===== src/rtl/popcount_pkg.sv =====
// Shared constants, mode encoding and elaboration-time helpers for the popcount pipeline.
package popcount_pkg;

    localparam int unsigned DEFAULT_ACC_W = 16;

    typedef enum logic {
        MODE_BEAT  = 1'b0,
        MODE_GROUP = 1'b1
    } mode_e;

    function automatic int unsigned clog2(input int unsigned value);
        int unsigned r;
        r = 0;
        for (int unsigned i = 0; i < 32; i++) begin
            if ((64'd1 << i) < 64'(value)) r = i + 1;
        end
        return r;
    endfunction

    // Element count entering tree level `level` (level 0 = raw input bits).
    function automatic int unsigned tree_elems(input int unsigned width, input int unsigned level);
        int unsigned n;
        n = width;
        for (int unsigned i = 0; i < level; i++) n = (n + 1) / 2;
        return n;
    endfunction

    // Bit offset of a level's slice in the flattened tree bus; elements of level j are j+1 bits wide.
    function automatic int unsigned tree_offset(input int unsigned width, input int unsigned level);
        int unsigned off;
        off = 0;
        for (int unsigned j = 0; j < level; j++) off += tree_elems(width, j) * (j + 1);
        return off;
    endfunction

endpackage


===== src/rtl/popcount_level.sv =====
// One registered adder-tree level: sums adjacent element pairs, passes an odd element through widened.
module popcount_level
    import popcount_pkg::*;
#(
    parameter int unsigned N_IN  = 2,
    parameter int unsigned EW_IN = 1
) (
    input  logic                                   clk,
    input  logic                                   rst_n,
    input  logic                                   i_hold,
    input  logic                                   i_valid,
    input  logic                                   i_mode,
    input  logic                                   i_last,
    input  logic [N_IN*EW_IN-1:0]                  i_data,
    output logic                                   o_valid,
    output logic                                   o_mode,
    output logic                                   o_last,
    output logic [((N_IN+1)/2)*(EW_IN+1)-1:0]      o_data
);

    localparam int unsigned N_OUT  = (N_IN + 1) / 2;
    localparam int unsigned EW_OUT = EW_IN + 1;

    logic [N_OUT*EW_OUT-1:0] w_sum;
    logic [N_OUT*EW_OUT-1:0] r_data;
    logic                    r_valid;
    logic                    r_mode;
    logic                    r_last;

    for (genvar g = 0; g < N_OUT; g++) begin : g_pair
        if (2 * g + 1 < N_IN) begin : g_add
            assign w_sum[g*EW_OUT +: EW_OUT] = EW_OUT'(i_data[2*g*EW_IN +: EW_IN])
                                             + EW_OUT'(i_data[(2*g+1)*EW_IN +: EW_IN]);
        end else begin : g_pass
            assign w_sum[g*EW_OUT +: EW_OUT] = EW_OUT'(i_data[2*g*EW_IN +: EW_IN]);
        end
    end

    always_ff @(posedge clk or negedge rst_n) begin
        if (!rst_n) begin
            r_data  <= '0;
            r_valid <= 1'b0;
            r_mode  <= 1'b0;
            r_last  <= 1'b0;
        end else if (!i_hold) begin
            r_data  <= w_sum;
            r_valid <= i_valid;
            r_mode  <= i_mode;
            r_last  <= i_last;
        end
    end

    assign o_data  = r_data;
    assign o_valid = r_valid;
    assign o_mode  = r_mode;
    assign o_last  = r_last;

endmodule


===== src/rtl/popcount_pipe.sv =====
// Pipelined population count with per-beat or saturating group-accumulate output,
// valid/ready handshake on both sides and a whole-pipe stall on output backpressure.
module popcount_pipe
    import popcount_pkg::*;
#(
    parameter int unsigned WIDTH = 7,
    parameter int unsigned ACC_W = DEFAULT_ACC_W
) (
    input  logic             clk,
    input  logic             rst_n,
    input  logic             in_valid,
    output logic             in_ready,
    input  logic [WIDTH-1:0] in_data,
    input  logic             in_mode,
    input  logic             in_last,
    output logic             out_valid,
    input  logic             out_ready,
    output logic [ACC_W-1:0] out_count,
    output logic             out_ovf
);

    localparam int unsigned CNT_W     = clog2(WIDTH + 1);
    localparam int unsigned LEVELS    = clog2(WIDTH);
    localparam int unsigned TREE_BITS = tree_offset(WIDTH, LEVELS + 1);
    localparam int unsigned TAIL_OFF  = tree_offset(WIDTH, LEVELS);
    localparam int unsigned TAIL_W    = LEVELS + 1;
    localparam int unsigned ACC_W1    = ACC_W + 1;

    // Level k occupies its own slice of w_tree; slot 0 is the gated input beat.
    logic [TREE_BITS-1:0] w_tree;
    logic [LEVELS:0]      w_valid;
    logic [LEVELS:0]      w_mode;
    logic [LEVELS:0]      w_last;

    logic                 w_stall;
    logic                 w_accept;
    logic [TAIL_W-1:0]    w_tail;
    logic [CNT_W-1:0]     w_count;
    logic [ACC_W:0]       w_count_ext;
    logic [ACC_W:0]       w_sum;
    logic                 w_sat;
    logic [ACC_W-1:0]     w_acc_next;

    logic                 r_out_valid;
    logic [ACC_W-1:0]     r_out_count;
    logic                 r_out_ovf;
    logic [ACC_W-1:0]     r_acc;
    logic                 r_acc_ovf;

    assign w_stall  = r_out_valid && !out_ready;
    assign in_ready = !w_stall;
    assign w_accept = in_valid && in_ready;

    // Unaccepted beats enter as zeroed bubbles so nothing undefined reaches the accumulator.
    assign w_tree[0 +: WIDTH] = w_accept ? in_data : '0;
    assign w_valid[0]         = w_accept;
    assign w_mode[0]          = w_accept & in_mode;
    assign w_last[0]          = w_accept & in_mode & in_last;

    for (genvar k = 0; k < LEVELS; k++) begin : g_level
        localparam int unsigned IN_OFF   = tree_offset(WIDTH, k);
        localparam int unsigned IN_BITS  = tree_elems(WIDTH, k) * (k + 1);
        localparam int unsigned OUT_OFF  = tree_offset(WIDTH, k + 1);
        localparam int unsigned OUT_BITS = tree_elems(WIDTH, k + 1) * (k + 2);

        popcount_level #(
            .N_IN  (tree_elems(WIDTH, k)),
            .EW_IN (k + 1)
        ) u_level (
            .clk     (clk),
            .rst_n   (rst_n),
            .i_hold  (w_stall),
            .i_valid (w_valid[k]),
            .i_mode  (w_mode[k]),
            .i_last  (w_last[k]),
            .i_data  (w_tree[IN_OFF +: IN_BITS]),
            .o_valid (w_valid[k+1]),
            .o_mode  (w_mode[k+1]),
            .o_last  (w_last[k+1]),
            .o_data  (w_tree[OUT_OFF +: OUT_BITS])
        );
    end

    assign w_tail      = w_tree[TAIL_OFF +: TAIL_W];
    assign w_count     = CNT_W'(w_tail);
    assign w_count_ext = ACC_W1'(w_count);
    assign w_sum       = {1'b0, r_acc} + w_count_ext;
    assign w_sat       = w_sum[ACC_W];
    assign w_acc_next  = w_sat ? '1 : w_sum[ACC_W-1:0];

    always_ff @(posedge clk or negedge rst_n) begin
        if (!rst_n) begin
            r_out_valid <= 1'b0;
            r_out_count <= '0;
            r_out_ovf   <= 1'b0;
            r_acc       <= '0;
            r_acc_ovf   <= 1'b0;
        end else if (!w_stall) begin
            r_out_valid <= 1'b0;
            if (w_valid[LEVELS]) begin
                if (mode_e'(w_mode[LEVELS]) == MODE_BEAT) begin
                    r_out_valid <= 1'b1;
                    r_out_count <= ACC_W'(w_count);
                    r_out_ovf   <= 1'b0;
                end else if (w_last[LEVELS]) begin
                    r_out_valid <= 1'b1;
                    r_out_count <= w_acc_next;
                    r_out_ovf   <= r_acc_ovf | w_sat;
                    r_acc       <= '0;
                    r_acc_ovf   <= 1'b0;
                end else begin
                    r_acc     <= w_acc_next;
                    r_acc_ovf <= r_acc_ovf | w_sat;
                end
            end
        end
    end

    assign out_valid = r_out_valid;
    assign out_count = r_out_count;
    assign out_ovf   = r_out_ovf;

endmodule


===== config.mk =====
export PLATFORM = ihp-sg13g2
export DESIGN_NAME = popcount_pipe
export DESIGN_NICKNAME = d
export VERILOG_FILES = /design/src/rtl/popcount_pkg.sv /design/src/rtl/popcount_level.sv /design/src/rtl/popcount_pipe.sv
export SDC_FILE = /design/constraint.sdc
export NUM_CORES = 1
export LEC_CHECK = 0
export BUFFER_PORTS_ARGS = -buffer_cell sg13g2_buf_2
export CORE_MARGIN = 17
export CORE_UTILIZATION = 60
export CTS_BUF_LIST = sg13g2_buf_8
export CTS_CLUSTER_DIAMETER = 60
export DETAILED_ROUTE_END_ITERATION = 12
export MAX_ROUTING_LAYER = Metal4
export PLACE_DENSITY = 0.83
export SYNTH_ARGS = -nofsm -noshare
export SYNTH_HDL_FRONTEND = slang
export SYNTH_SLANG_ARGS = --single-unit

===== constraint.sdc =====
create_clock -name clk -period 1.4 [get_ports clk]
set_input_delay 0.28 -clock clk [delete_from_list [all_inputs] [get_ports clk]]
set_output_delay 0.28 -clock clk [all_outputs]
set_load 0.005 [all_outputs]

==> metrics, run 1 <==
CTS Hold Buffers Added 0; Die ar. 16880 um2; area post-placement approximately 6000 um2; sequential fraction of the synthesis area 0.5324; Post-Syn Area roughly 5500 um2; hold slack ~0.23 ns; Root Driver buf_8; area leader, netlist dfrbpq_1; CP max stage cell or4_1; DRT iter0 DRCs roughly 220; critical path's largest stage delay 0.23 ns; crit path from r_acc[4]$_DFFE_PN0P_; first-pass GRT wire length 15.88 mm; clock latency on the worst-skew pair 0.23 ns; Area Growth Syn to Fin 18.01%; leakage 182.0 nW; final setup violating endpoints 0; largest net degree at the start of global routing 17; Die Span Y about 130 um; family with the most delay on the worst path simple AND/OR/NAND/NOR gates; Ys Warns 1; Clock Tree Buf Depth 2; instance count of the mapped netlist 326; Metal3 WL 4.118 mm; Routed Metal2 length 5.131 mm; dominant cells by area after synthesis dfrbpq_1 53%, o21ai_1 7.7%, xnor2_1 5.3%; R2R setup slack 0.08 ns; worst r2r src r_acc[4]$_DFFE_PN0P_; Total GRT Usage 0.1160; port bufs 31; RR Endpoint r_acc[2]$_DFFE_PN0P_; # IOs 32; die width 129.9 um; share of post-route cells with drive strength above 1 0.1610; max-slew violations 0; post-route design area 6516 um2; Hold Vio Cnt, Final 0; # Taps 0; Worst Max-Slew Pin Slew 0.2915 ns; CP Buf/Inv Count 1; Worst setup SP type flop; FF-to-FF path depth 6; crit path cell chain nand3_1, or3_1, buf_2, or4_1, a21o_1, a221oi_1; htree depth 4; Metal4 WL between 400 and 500 um; Required @ worst endpoint 1.48 ns; Syn Nets 339; Layout Nets 421; row count 24; post-synth top area share 0.5324; core area 8666 um2; vias in the first global route 2621; final WL 9.716 mm; Routed WL per cell about 24 um; pwr/cell area 872.3 nW/um2; outcome finished with violations; RSZ-0062 raised after global routing true; Final Cycle Share 0.9414; maxcap violations 0; GPL Wtd Cong 0.6020; antenna violations before repair 0; Hold Crit Start in_data[6]; DRC viols 0; crit end category flop; routed vias 2633; grt ovf 0; total inserted antenna cells 0; Endpoint, Worst Hold g_level[0].u_level.o_data[6]$_DFFE_PN0N_; Mean Syn Cell Area about 17 um2; min Tclk post-route 1.318 ns; Pre-antenna DRT Iters 4; total CTS buffers 17; initial core utilization 0.6371; Max VDD drop 8.474 mV; Unique masters post-synth 31; DP HPWL ~7.2 mm; Power Total 0.005683 W; Placed Instances 386; Worst EP arrival 1.39 ns; top achievable clock speed 758.7 MHz; crit-path max FO 5; worst hold path type input port to flop; skew final 0.009521 ns; Setup CP Type flop to flop; Post-Layout Cell Count between 400 and 500; failing checks max-fanout violations; clock sinks 60; CTS tree built; pins over their fanout limit 1; register bit total from synthesis 60; vias per inst 6.422; Slew headroom 0.8837; Hold Crit Depth 3; clk slew on worst S/H paths around 0.030 ns; final core utilization 0.7519; Final ANT Viol Nets 0
==> cells in the mapped netlist, drive strengths merged <==
cell type / instances
xor2: 2
mux2: 5
a21oi: 18
dfrbpq: 60
and4: 4
nand3b: 2
nand2b: 2
nand2: 34
nor2: 14
a22oi: 12
nand3: 10
and3: 2
or3: 2
nand4: 5
o21ai: 47
nor4: 8
or4: 1
nor3: 13
inv: 21
and2: 8
a221oi: 3
buf: 18
nor2b: 2
or2: 2
a21o: 11
xnor2: 20
==> through the flow <==
stage / setup TNS [ns] / setup WS, ns
global route: -0.008158 / -0.008158
floorplan: 0 / 0.1767
detailed placement: 0 / 0.06994
CTS: 0 / 0.06315
finish: 0 / 0.08200
global placement: 0 / 0.1332
==> layout make-up <==
type	count	area [um2]
multi-input cells	227	2333
fillers	359	2150
clock buffers	17	401.0
flip-flops and latches	60	2941
inverters	21	114.3
clock inverters	4	21.77
repair buffers	81	704.0
==> worst reg2reg max path, stage by stage, from the launching register on <==
cell	delay (ns)
dfrbpq_1	0.22
nand3_1	0.11
or3_1	0.22
buf_2	0.12
or4_1	0.23
a21o_1	0.13
a221oi_1	0.13
==> worst max path at each step <==
stage | end | slack [ns] | cells past startpoint
2_1_floorplan | out_count[12]$_DFFE_PN0P_ | 0.18 | 6
3_3_place_gp | r_acc[5]$_DFFE_PN0P_ | 0.13 | 7
3_5_place_dp | r_acc[2]$_DFFE_PN0P_ | 0.07 | 6
4_1_cts | r_acc[2]$_DFFE_PN0P_ | 0.06 | 6
5_1_grt | r_acc[14]$_DFFE_PN0P_ | -0.008 | 6
6_report | r_acc[2]$_DFFE_PN0P_ | 0.08 | 6
==> cells by family after synthesis <==
group	count (synthesis)	synth area share
DFF	60	0.5324
and+or+nand+nor	109	0.1824
xor gates and xnor gates	22	0.05784
AOI/OAI and AO/OA	91	0.1636
buffers and inverters	39	0.04733
muxes	5	0.01643
==> cell usage in the layout (no fill, tap or decap), types with 3 or more instances in the layout <==
master | synthesis | final
buf_2 | 5 | 38
nor2_1 | 13 | 13
dfrbpq_1 | 60 | 59
nand2_1 | 34 | 34
a221oi_1 | 3 | 3
nand4_1 | 5 | 5
and4_1 | 4 | 3
buf_1 | 12 | 39
a21oi_1 | 18 | 18
nand3_1 | 10 | 10
mux2_1 | 5 | 5
a21o_1 | 11 | 11
and2_1 | 8 | 8
nor3_1 | 12 | 12
inv_1 | 21 | 25
a22oi_1 | 12 | 12
buf_8 | 0 | 19
nor4_2 | 2 | 3
xnor2_1 | 20 | 20
o21ai_1 | 47 | 47
nor4_1 | 6 | 5
==> per-layer routing <==
metal	global-route usage	up-vias	share of wire
Metal5	-	-	0
Metal4	0.001927	0	0.048
Metal2	0.2233	1191	0.53
Metal1	-	1360	-
Metal3	0.1211	82	0.42
==> what timing repair did <==
action | in CTS | in global routing
endpoints found under the setup margin | 0 | 20
setup buffers | 0 | 4
gates resized for setup | 0 | 6
==> sequential cells by signal, indices dropped and copies added (netlist names) <==
name,flops
r_acc_ovf,1
out_ovf,1
g_level.u_level.o_mode,3
out_count,16
g_level.u_level.o_last,3
out_valid,1
g_level.u_level.o_valid,3
r_acc,16
g_level.u_level.o_data,16
==> report_power, final <==
group          total (W)  switching (W)  internal, W
combinational    0.00122       0.000708     0.000511
sequential       0.00310       0.000223      0.00288
clock            0.00136       0.000475     0.000888
Power figures use the tool's default switching activity.
==> inputs of run 2 (changes only) <==
CORE_UTILIZATION = 50   (was 60)
PLACE_DENSITY = 0.71   (was 0.83)
==> run 2 against run 1 <==
Via count down 3.5%. Cell count down 0.49%. Sequential power about the same. Wire length down 3.2%. Sequential share of layout area up 0.33 points. The flow still finishes with violations (max-fanout violations). Global-route usage down 1.9 points. Largest cell class unchanged. Fmax down 0.97%. Utilization down 15 points. Clock power about the same. Total power down 0.90%.
==> metrics, run 2 (synthesized netlist as in run 1, its figures left out) <==
commonest non-fill, non-tap cell in the layout dfrbpq_1; total inserted antenna cells 0 (unchanged); crit path cell chain nand3_1, and4_1, buf_1, or4_1, a21o_1, a221oi_1; grt ovf 0 (unchanged); Hold Vio Cnt, Final 0 (unchanged); share of post-route cells with drive strength above 1 0.1569 (-0.004113); leakage 300.4 nW (+65%); routed vias 2542 (-3.5%); pwr/cell area 870.7 nW/um2 (-0.18%); Max VDD drop 8.246 mV (-2.7%); internal power 0.004252 W (-0.60%); DP HPWL 7.190 mm (+0.27%); Worst setup SP type flop; Area Growth Syn to Fin 17.15%; max-slew violations 0 (unchanged); worst hold path type input port to flop; core area 10680 um2 (+23%); # IOs 32 (unchanged); NetSw 0.001380 W (-1.8%); antenna violations before repair 0 (unchanged); vias in the first global route 2540 (-3.1%); min Tclk post-route 1.331 ns (+0.01288 ns); first-pass GRT wire length 15.22 mm (-4.2%); sequential power share 0.552 (+0.006); DRT iter0 DRCs 183 (-16%); Post-Layout Cell Count 408 (-0.49%); maxcap violations 0 (unchanged); crit end category flop; die width 139.1 um (+7.1%); total CTS buffers 17 (unchanged); Final Cycle Share 0.9506 (+0.009201); hold slack 0.2386 ns (+0.007207 ns); outcome finished with violations; Required @ worst endpoint 1.48 ns (about the same); final WL 9.402 mm (-3.2%); top achievable clock speed 751.4 MHz (-0.97%); switching share of power 0.2450 (-0.002279); Slew headroom 0.8800 (-0.003769); pre-CTS setup slack 0.05216 ns (-0.01778 ns); critical path's largest stage delay 0.27 ns (+0.04 ns); Final ANT Viol Nets 0 (unchanged); row count 27 (+13%); Routed WL per cell 23.04 um (-2.8%); Placed Instances 383 (-0.78%); Setup TNS 0 ns (unchanged); R2R setup slack 0.07 ns (about the same); clock latency on the worst-skew pair 0.22 ns (about the same); Die ar. 19340 um2 (+15%); Root Driver buf_8; final setup violating endpoints 0 (unchanged); vias per inst 6.230 (-3.0%); pins over their fanout limit 1 (unchanged); Worst EP arrival 1.42 ns (+0.03 ns); initial core utilization 0.5170 (-0.1202); clock sinks 60 (unchanged); Total GRT Usage 0.09655 (-0.01947); power share of the clock group 0.243 (+0.003); crit-path max FO 7 (+2); failing checks max-fanout violations; DRC viols 0 (unchanged); final worst slack 0.06912 ns (-0.01288 ns); Die Span Y 139.1 um (+7.1%); skew final 0.005357 ns (-0.004164 ns); Pre-antenna DRT Iters 4 (unchanged); CP max stage cell or4_1; clk slew on worst S/H paths 0.03 ns (about the same); htree depth 4 (unchanged); Comb power frac 0.205 (-0.010); Worst Max-Slew Pin Slew 0.3010 ns (+0.009453 ns); Layout Nets 419 (-0.48%); # Taps 0 (unchanged); CP Buf/Inv Count 1 (unchanged); Setup CP Type flop to flop; Clock Tree Buf Depth 2 (unchanged); GPL Wtd Cong 0.5976 (-0.73%); largest net degree at the start of global routing 17 (unchanged); CTS tree built; CTS Hold Buffers Added 0 (unchanged); family with the most delay on the worst path simple AND/OR/NAND/NOR gates; most frequent cells in the layout 59 x dfrbpq_1, 47 x o21ai_1, 39 x buf_1; port bufs 31 (unchanged)
-- run 2: area by class of cell --
cell class / instances / area, um2
timing repair buffer: 79 / 656.8
clock buffer: 17 / 401.0
sequential: 60 / 2941
clock inverter: 4 / 21.77
inverter: 21 / 114.3
fill: 559 / 4211
multi-input combinational: 227 / 2333
-- run 2: path summary, 6_finish.rpt --
| kind | start | to | depth (start not counted) |
|---|---|---|---|
| worst max-delay path | g_level[2].u_level.o_data[1]$_DFFE_PN0N_ | r_acc[2]$_DFFE_PN0P_ | 6 |
| worst min-delay path | in_data[6] | g_level[0].u_level.o_data[6]$_DFFE_PN0N_ | 3 |
| worst max register to register | g_level[2].u_level.o_data[1]$_DFFE_PN0N_ | r_acc[2]$_DFFE_PN0P_ | 6 |
| worst min register to register | out_count[14]$_DFFE_PN0P_ | out_count[14]$_DFFE_PN0P_ | 2 |
| max in group asynchronous | rst_n | out_count[13]$_DFFE_PN0P_ | 3 |
| min in group asynchronous | rst_n | g_level[2].u_level.o_last$_DFFE_PN0N_ | 1 |
-- run 2: what timing repair did --
action,in CTS,in global routing
endpoints found under the setup margin,0,19
setup buffers,0,4
resized for setup,0,6
endpoints found under the hold margin,0,0
-- run 2: stage by stage --
stage / util / power [W] / cell area [um2]
after floorplan: - / 0.003857 / 5521
after global placement: 0.5615 / 0.004231 / 5997
after detailed placement: 0.5615 / 0.004266 / 5997
after CTS: 0.6011 / 0.005655 / 6419
after global routing: 0.6057 / 0.005911 / 6468
final: 0.6057 / 0.005632 / 6468
-- run 2: worst min-delay path, cell delays in order --
cell     delay, ns
buf_2         0.06
nand3_1       0.04
o21ai_1       0.04
-- run 2: power by group through the flow --
stage / clock [W] / combinational [W] / sequential [W]
final: 0.00137 / 0.00115 / 0.00311
after global routing: 0.00147 / 0.00129 / 0.00315
after CTS: 0.00140 / 0.00115 / 0.00311
after detailed placement: 0 / 0.00114 / 0.00313
after global placement: 0 / 0.00111 / 0.00312
after floorplan: 0 / 0.000785 / 0.00307
-- run 2: routing by layer --
layer	vias up	routed length, um	track usage	part of all wire
Metal1	1349	-	-	-
Metal2	1130	5211	0.1863	0.55
Metal3	63	3904	0.1017	0.42
Metal4	0	286	0	0.030
Metal5	-	0	-	0
==> inputs of run 3 (changes only) <==
ABC_AREA = 1   (was not set)
PLACE_DENSITY = 0.72   (was 0.71)
==> run 3 against run 2 <==
The flow finishes with violations (max-fanout violations, negative setup slack). Fmax down 24%. Utilization up 5.5 points. Cell count up 13%. Design area up 1.1%. Sequential cell count unchanged. Largest cell class unchanged. Global-route usage up 0.67 points.
==> metrics, run 3 <==
outcome finished with violations; failing checks max-fanout violations, negative setup slack; area leader, netlist dfrbpq_1; vias per inst 5.445 (-13%); RSZ-0062 raised after global routing true; initial core utilization 0.5194 (+0.002424); Clock Tree Buf Depth 2 (unchanged); htree depth 4 (unchanged); Synth Flop Type dfrbpq_1; crit end category flop; Ys Warns 1 (unchanged); Worst EP arrival 1.84 ns (+0.42 ns); most common library cells after synthesis 72 x nand2_1, 60 x dfrbpq_1, 57 x o21ai_1; Mean Syn Cell Area 15.55 um2 (-8.2%); Required @ worst endpoint 1.48 ns (about the same); # IOs 32 (unchanged); row count 26 (-3.7%); Die Span Y 135.4 um (-2.6%); Pre-antenna DRT Iters 4 (unchanged); worst hold path type input port to flop; crit path cell chain nand2_2, o21ai_1, nand2_1, nand2_2, nand4_1, buf_1, buf_1, buf_1, buf_1, buf_1, buf_1, nor2_1, nor2_1, o21ai_1, nand2_1, o21ai_1; most common cell in the synthesized netlist nand2_1; family with the most delay on the worst path simple AND/OR/NAND/NOR gates; sequential power share 0.519 (-0.033); maxcap violations 0 (unchanged); top achievable clock speed 570.5 MHz (-24%); pins over their fanout limit 1 (unchanged); filler instances 493 (-12%); critical path's largest stage delay 0.19 ns (-0.08 ns); Max VDD drop 11.65 mV (+41%); internal power 0.004328 W (+1.8%); antenna violations before repair 0 (unchanged); leakage 253.1 nW (-16%); final WL 9.110 mm (-3.1%); skew final 0.004176 ns (-0.001180 ns); Final ANT Viol Nets 0 (unchanged); clock latency on the worst-skew pair 0.22 ns (about the same); crit-path max FO 2 (-5); share of post-route cells with drive strength above 1 0.1996 (+0.04270); most frequent cells in the layout 68 x inv_1, 65 x buf_1, 57 x o21ai_1; Post-Syn Area 5146 um2 (-6.8%); Final Cycle Share 1.252 (+0.3014); DP HPWL 6.425 mm (-11%); Die ar. 18350 um2 (-5.2%); port bufs 31 (unchanged); area post-placement 5761 um2 (-3.9%); CTS Hold Buffers Added 0 (unchanged); sequential fraction of the synthesis area 0.5712 (+0.03882); final worst slack -0.3529 ns (-0.4220 ns); DRT iter0 DRCs 203 (+11%); Area Growth Syn to Fin 27.12%; first-pass GRT wire length 15.21 mm (about the same); total CTS buffers 17 (unchanged); Root Driver buf_8; vias in the first global route 2522 (-0.71%); min Tclk post-route 1.753 ns (+0.4220 ns); max-slew violations 0 (unchanged); Layout Nets 461 (+10%); # Taps 0 (unchanged); Power Total 0.005770 W (+2.5%); Worst Max-Slew Pin Slew 0.2551 ns (-0.04592 ns); core area 9907 um2 (-7.2%); total inserted antenna cells 0 (unchanged); Unique masters post-synth 25 (-19%); pwr/cell area 882.2 nW/um2 (+1.3%); Hold Vio Cnt, Final 0 (unchanged); grt ovf 0 (unchanged); register bit total from synthesis 60 (unchanged); power share of the clock group 0.248 (+0.005); GPL Wtd Cong 0.6060 (+1.4%); clk slew on worst S/H paths 0.03 ns (about the same); switching share of power 0.2499 (+0.004825); Total GRT Usage 0.1033 (+0.006701); routed vias 2510 (-1.3%); dominant cells by area after synthesis dfrbpq_1 57%, nand2_1 10%, o21ai_1 10%; instance count of the mapped netlist 331 (+1.5%); DRC viols 0 (unchanged); NetSw 0.001442 W (+4.5%); commonest non-fill, non-tap cell in the layout inv_1; post-synth top area share 0.5712 (+0.03882); Syn Nets 344 (+1.5%); die width 135.4 um (-2.6%); Setup CP Type flop to flop; Comb power frac 0.233 (+0.028); CP most frequent cell buf_1; CP Buf/Inv Count 6 (+5); Slew headroom 0.8983 (+0.01831); Worst setup SP type flop; post-route design area 6541 um2 (+1.1%); clock sinks 60 (unchanged); CP max stage cell dfrbpq_2; largest net degree at the start of global routing 17 (unchanged); Routed WL per cell 19.76 um (-14%); CTS tree built; final setup violating endpoints 34 (+34)
run 3: cell types whose count changed in the layout (fill, tap and decap cells not counted), moves of 4 or more:
cell and change:
a22oi_1 -11, nor4_1 -4, nand2_1 +22, o21ai_1 +10, and4_1 -4, nand4_1 -4
nor2_2 +5, buf_1 +26, and2_1 -8, a21o_1 -10, inv_1 +43, xnor2_1 -13
nand2_2 +18, nor3_1 -11
run 3: what timing repair did:
action / CTS / global route
endpoints found under the setup margin: 34 / 34
resized for setup: 12 / 16
pin swaps: 8 / 11
setup buffers: 23 / 8
run 3: tightest hold or removal path, stage by stage:
cell and delay, ns:
buf_2 0.06, nand2_1 0.04, o21ai_1 0.04
run 3: cells by family (layout without fill, tap and decap cells):
group	Yosys count	in the layout	share of synthesized area
simple gates	116	116	0.1781
compound gates	77	77	0.1368
xor+xnor	12	12	0.03385
buf+inv	64	194	0.07299
flops	60	60	0.5712
mux	2	2	0.007052
run 3: area by class of cell:
type                            count  area (um2)  share of cell area
Sequential cell                    60        2947              0.4505
Multi-Input combinational cell    207        1907              0.2915
Timing Repair Buffer              107       901.8              0.1379
Clock buffer                       17       401.0             0.06130
Inverter                           55       303.0             0.04632
Clock inverter                     15       81.65             0.01248
run 3: metrics by stage:
step                      setup WS (ns)  hold WS (ns)  utilization  std cells  TNS [ns]
after floorplan                 -0.3109        0.2676            -        331    -7.858
after global placement          -0.1402        0.2774       0.5815        402    -3.509
after detailed placement        -0.2162        0.2855       0.5815        402    -5.700
after CTS                       -0.1615        0.2140       0.6500        456    -3.952
after global routing            -0.4631        0.2239       0.6603        461    -13.87
final                           -0.3529        0.2306       0.6603        461    -9.859
run 3: power by group through the flow:
stage	Sequential, W	Clock [W]	Combinational, W
floorplan	0.00298	0	0.000719
global route	0.00302	0.00155	0.00153
finish	0.00299	0.00143	0.00135
CTS	0.00299	0.00146	0.00128
detailed placement	0.00300	0	0.00114
global placement	0.00299	0	0.00111
run 3: path summary, 6_finish.rpt:
check	endpoint	cells past startpoint	slack, ns	start
setup / recovery	out_count[7]$_DFFE_PN0P_	16	-0.35	g_level[2].u_level.o_data[0]$_DFFE_PN0N_
setup reg to reg	out_count[7]$_DFFE_PN0P_	16	-0.35	g_level[2].u_level.o_data[0]$_DFFE_PN0N_
hold / removal	g_level[0].u_level.o_data[6]$_DFFE_PN0N_	3	0.23	in_data[6]
hold reg to reg	out_count[11]$_DFFE_PN0P_	2	0.29	out_count[11]$_DFFE_PN0P_
max in group asynchronous	out_count[4]$_DFFE_PN0P_	3	0.75	rst_n
min in group asynchronous	out_count[13]$_DFFE_PN0P_	3	0.43	rst_n
run 3: layer usage:
layer	vias up	wire length, um	track usage
Metal5	-	0	-
Metal4	0	358	0.001027
Metal3	68	3762	0.1108
Metal2	1095	4990	0.1957
Metal1	1347	-	-
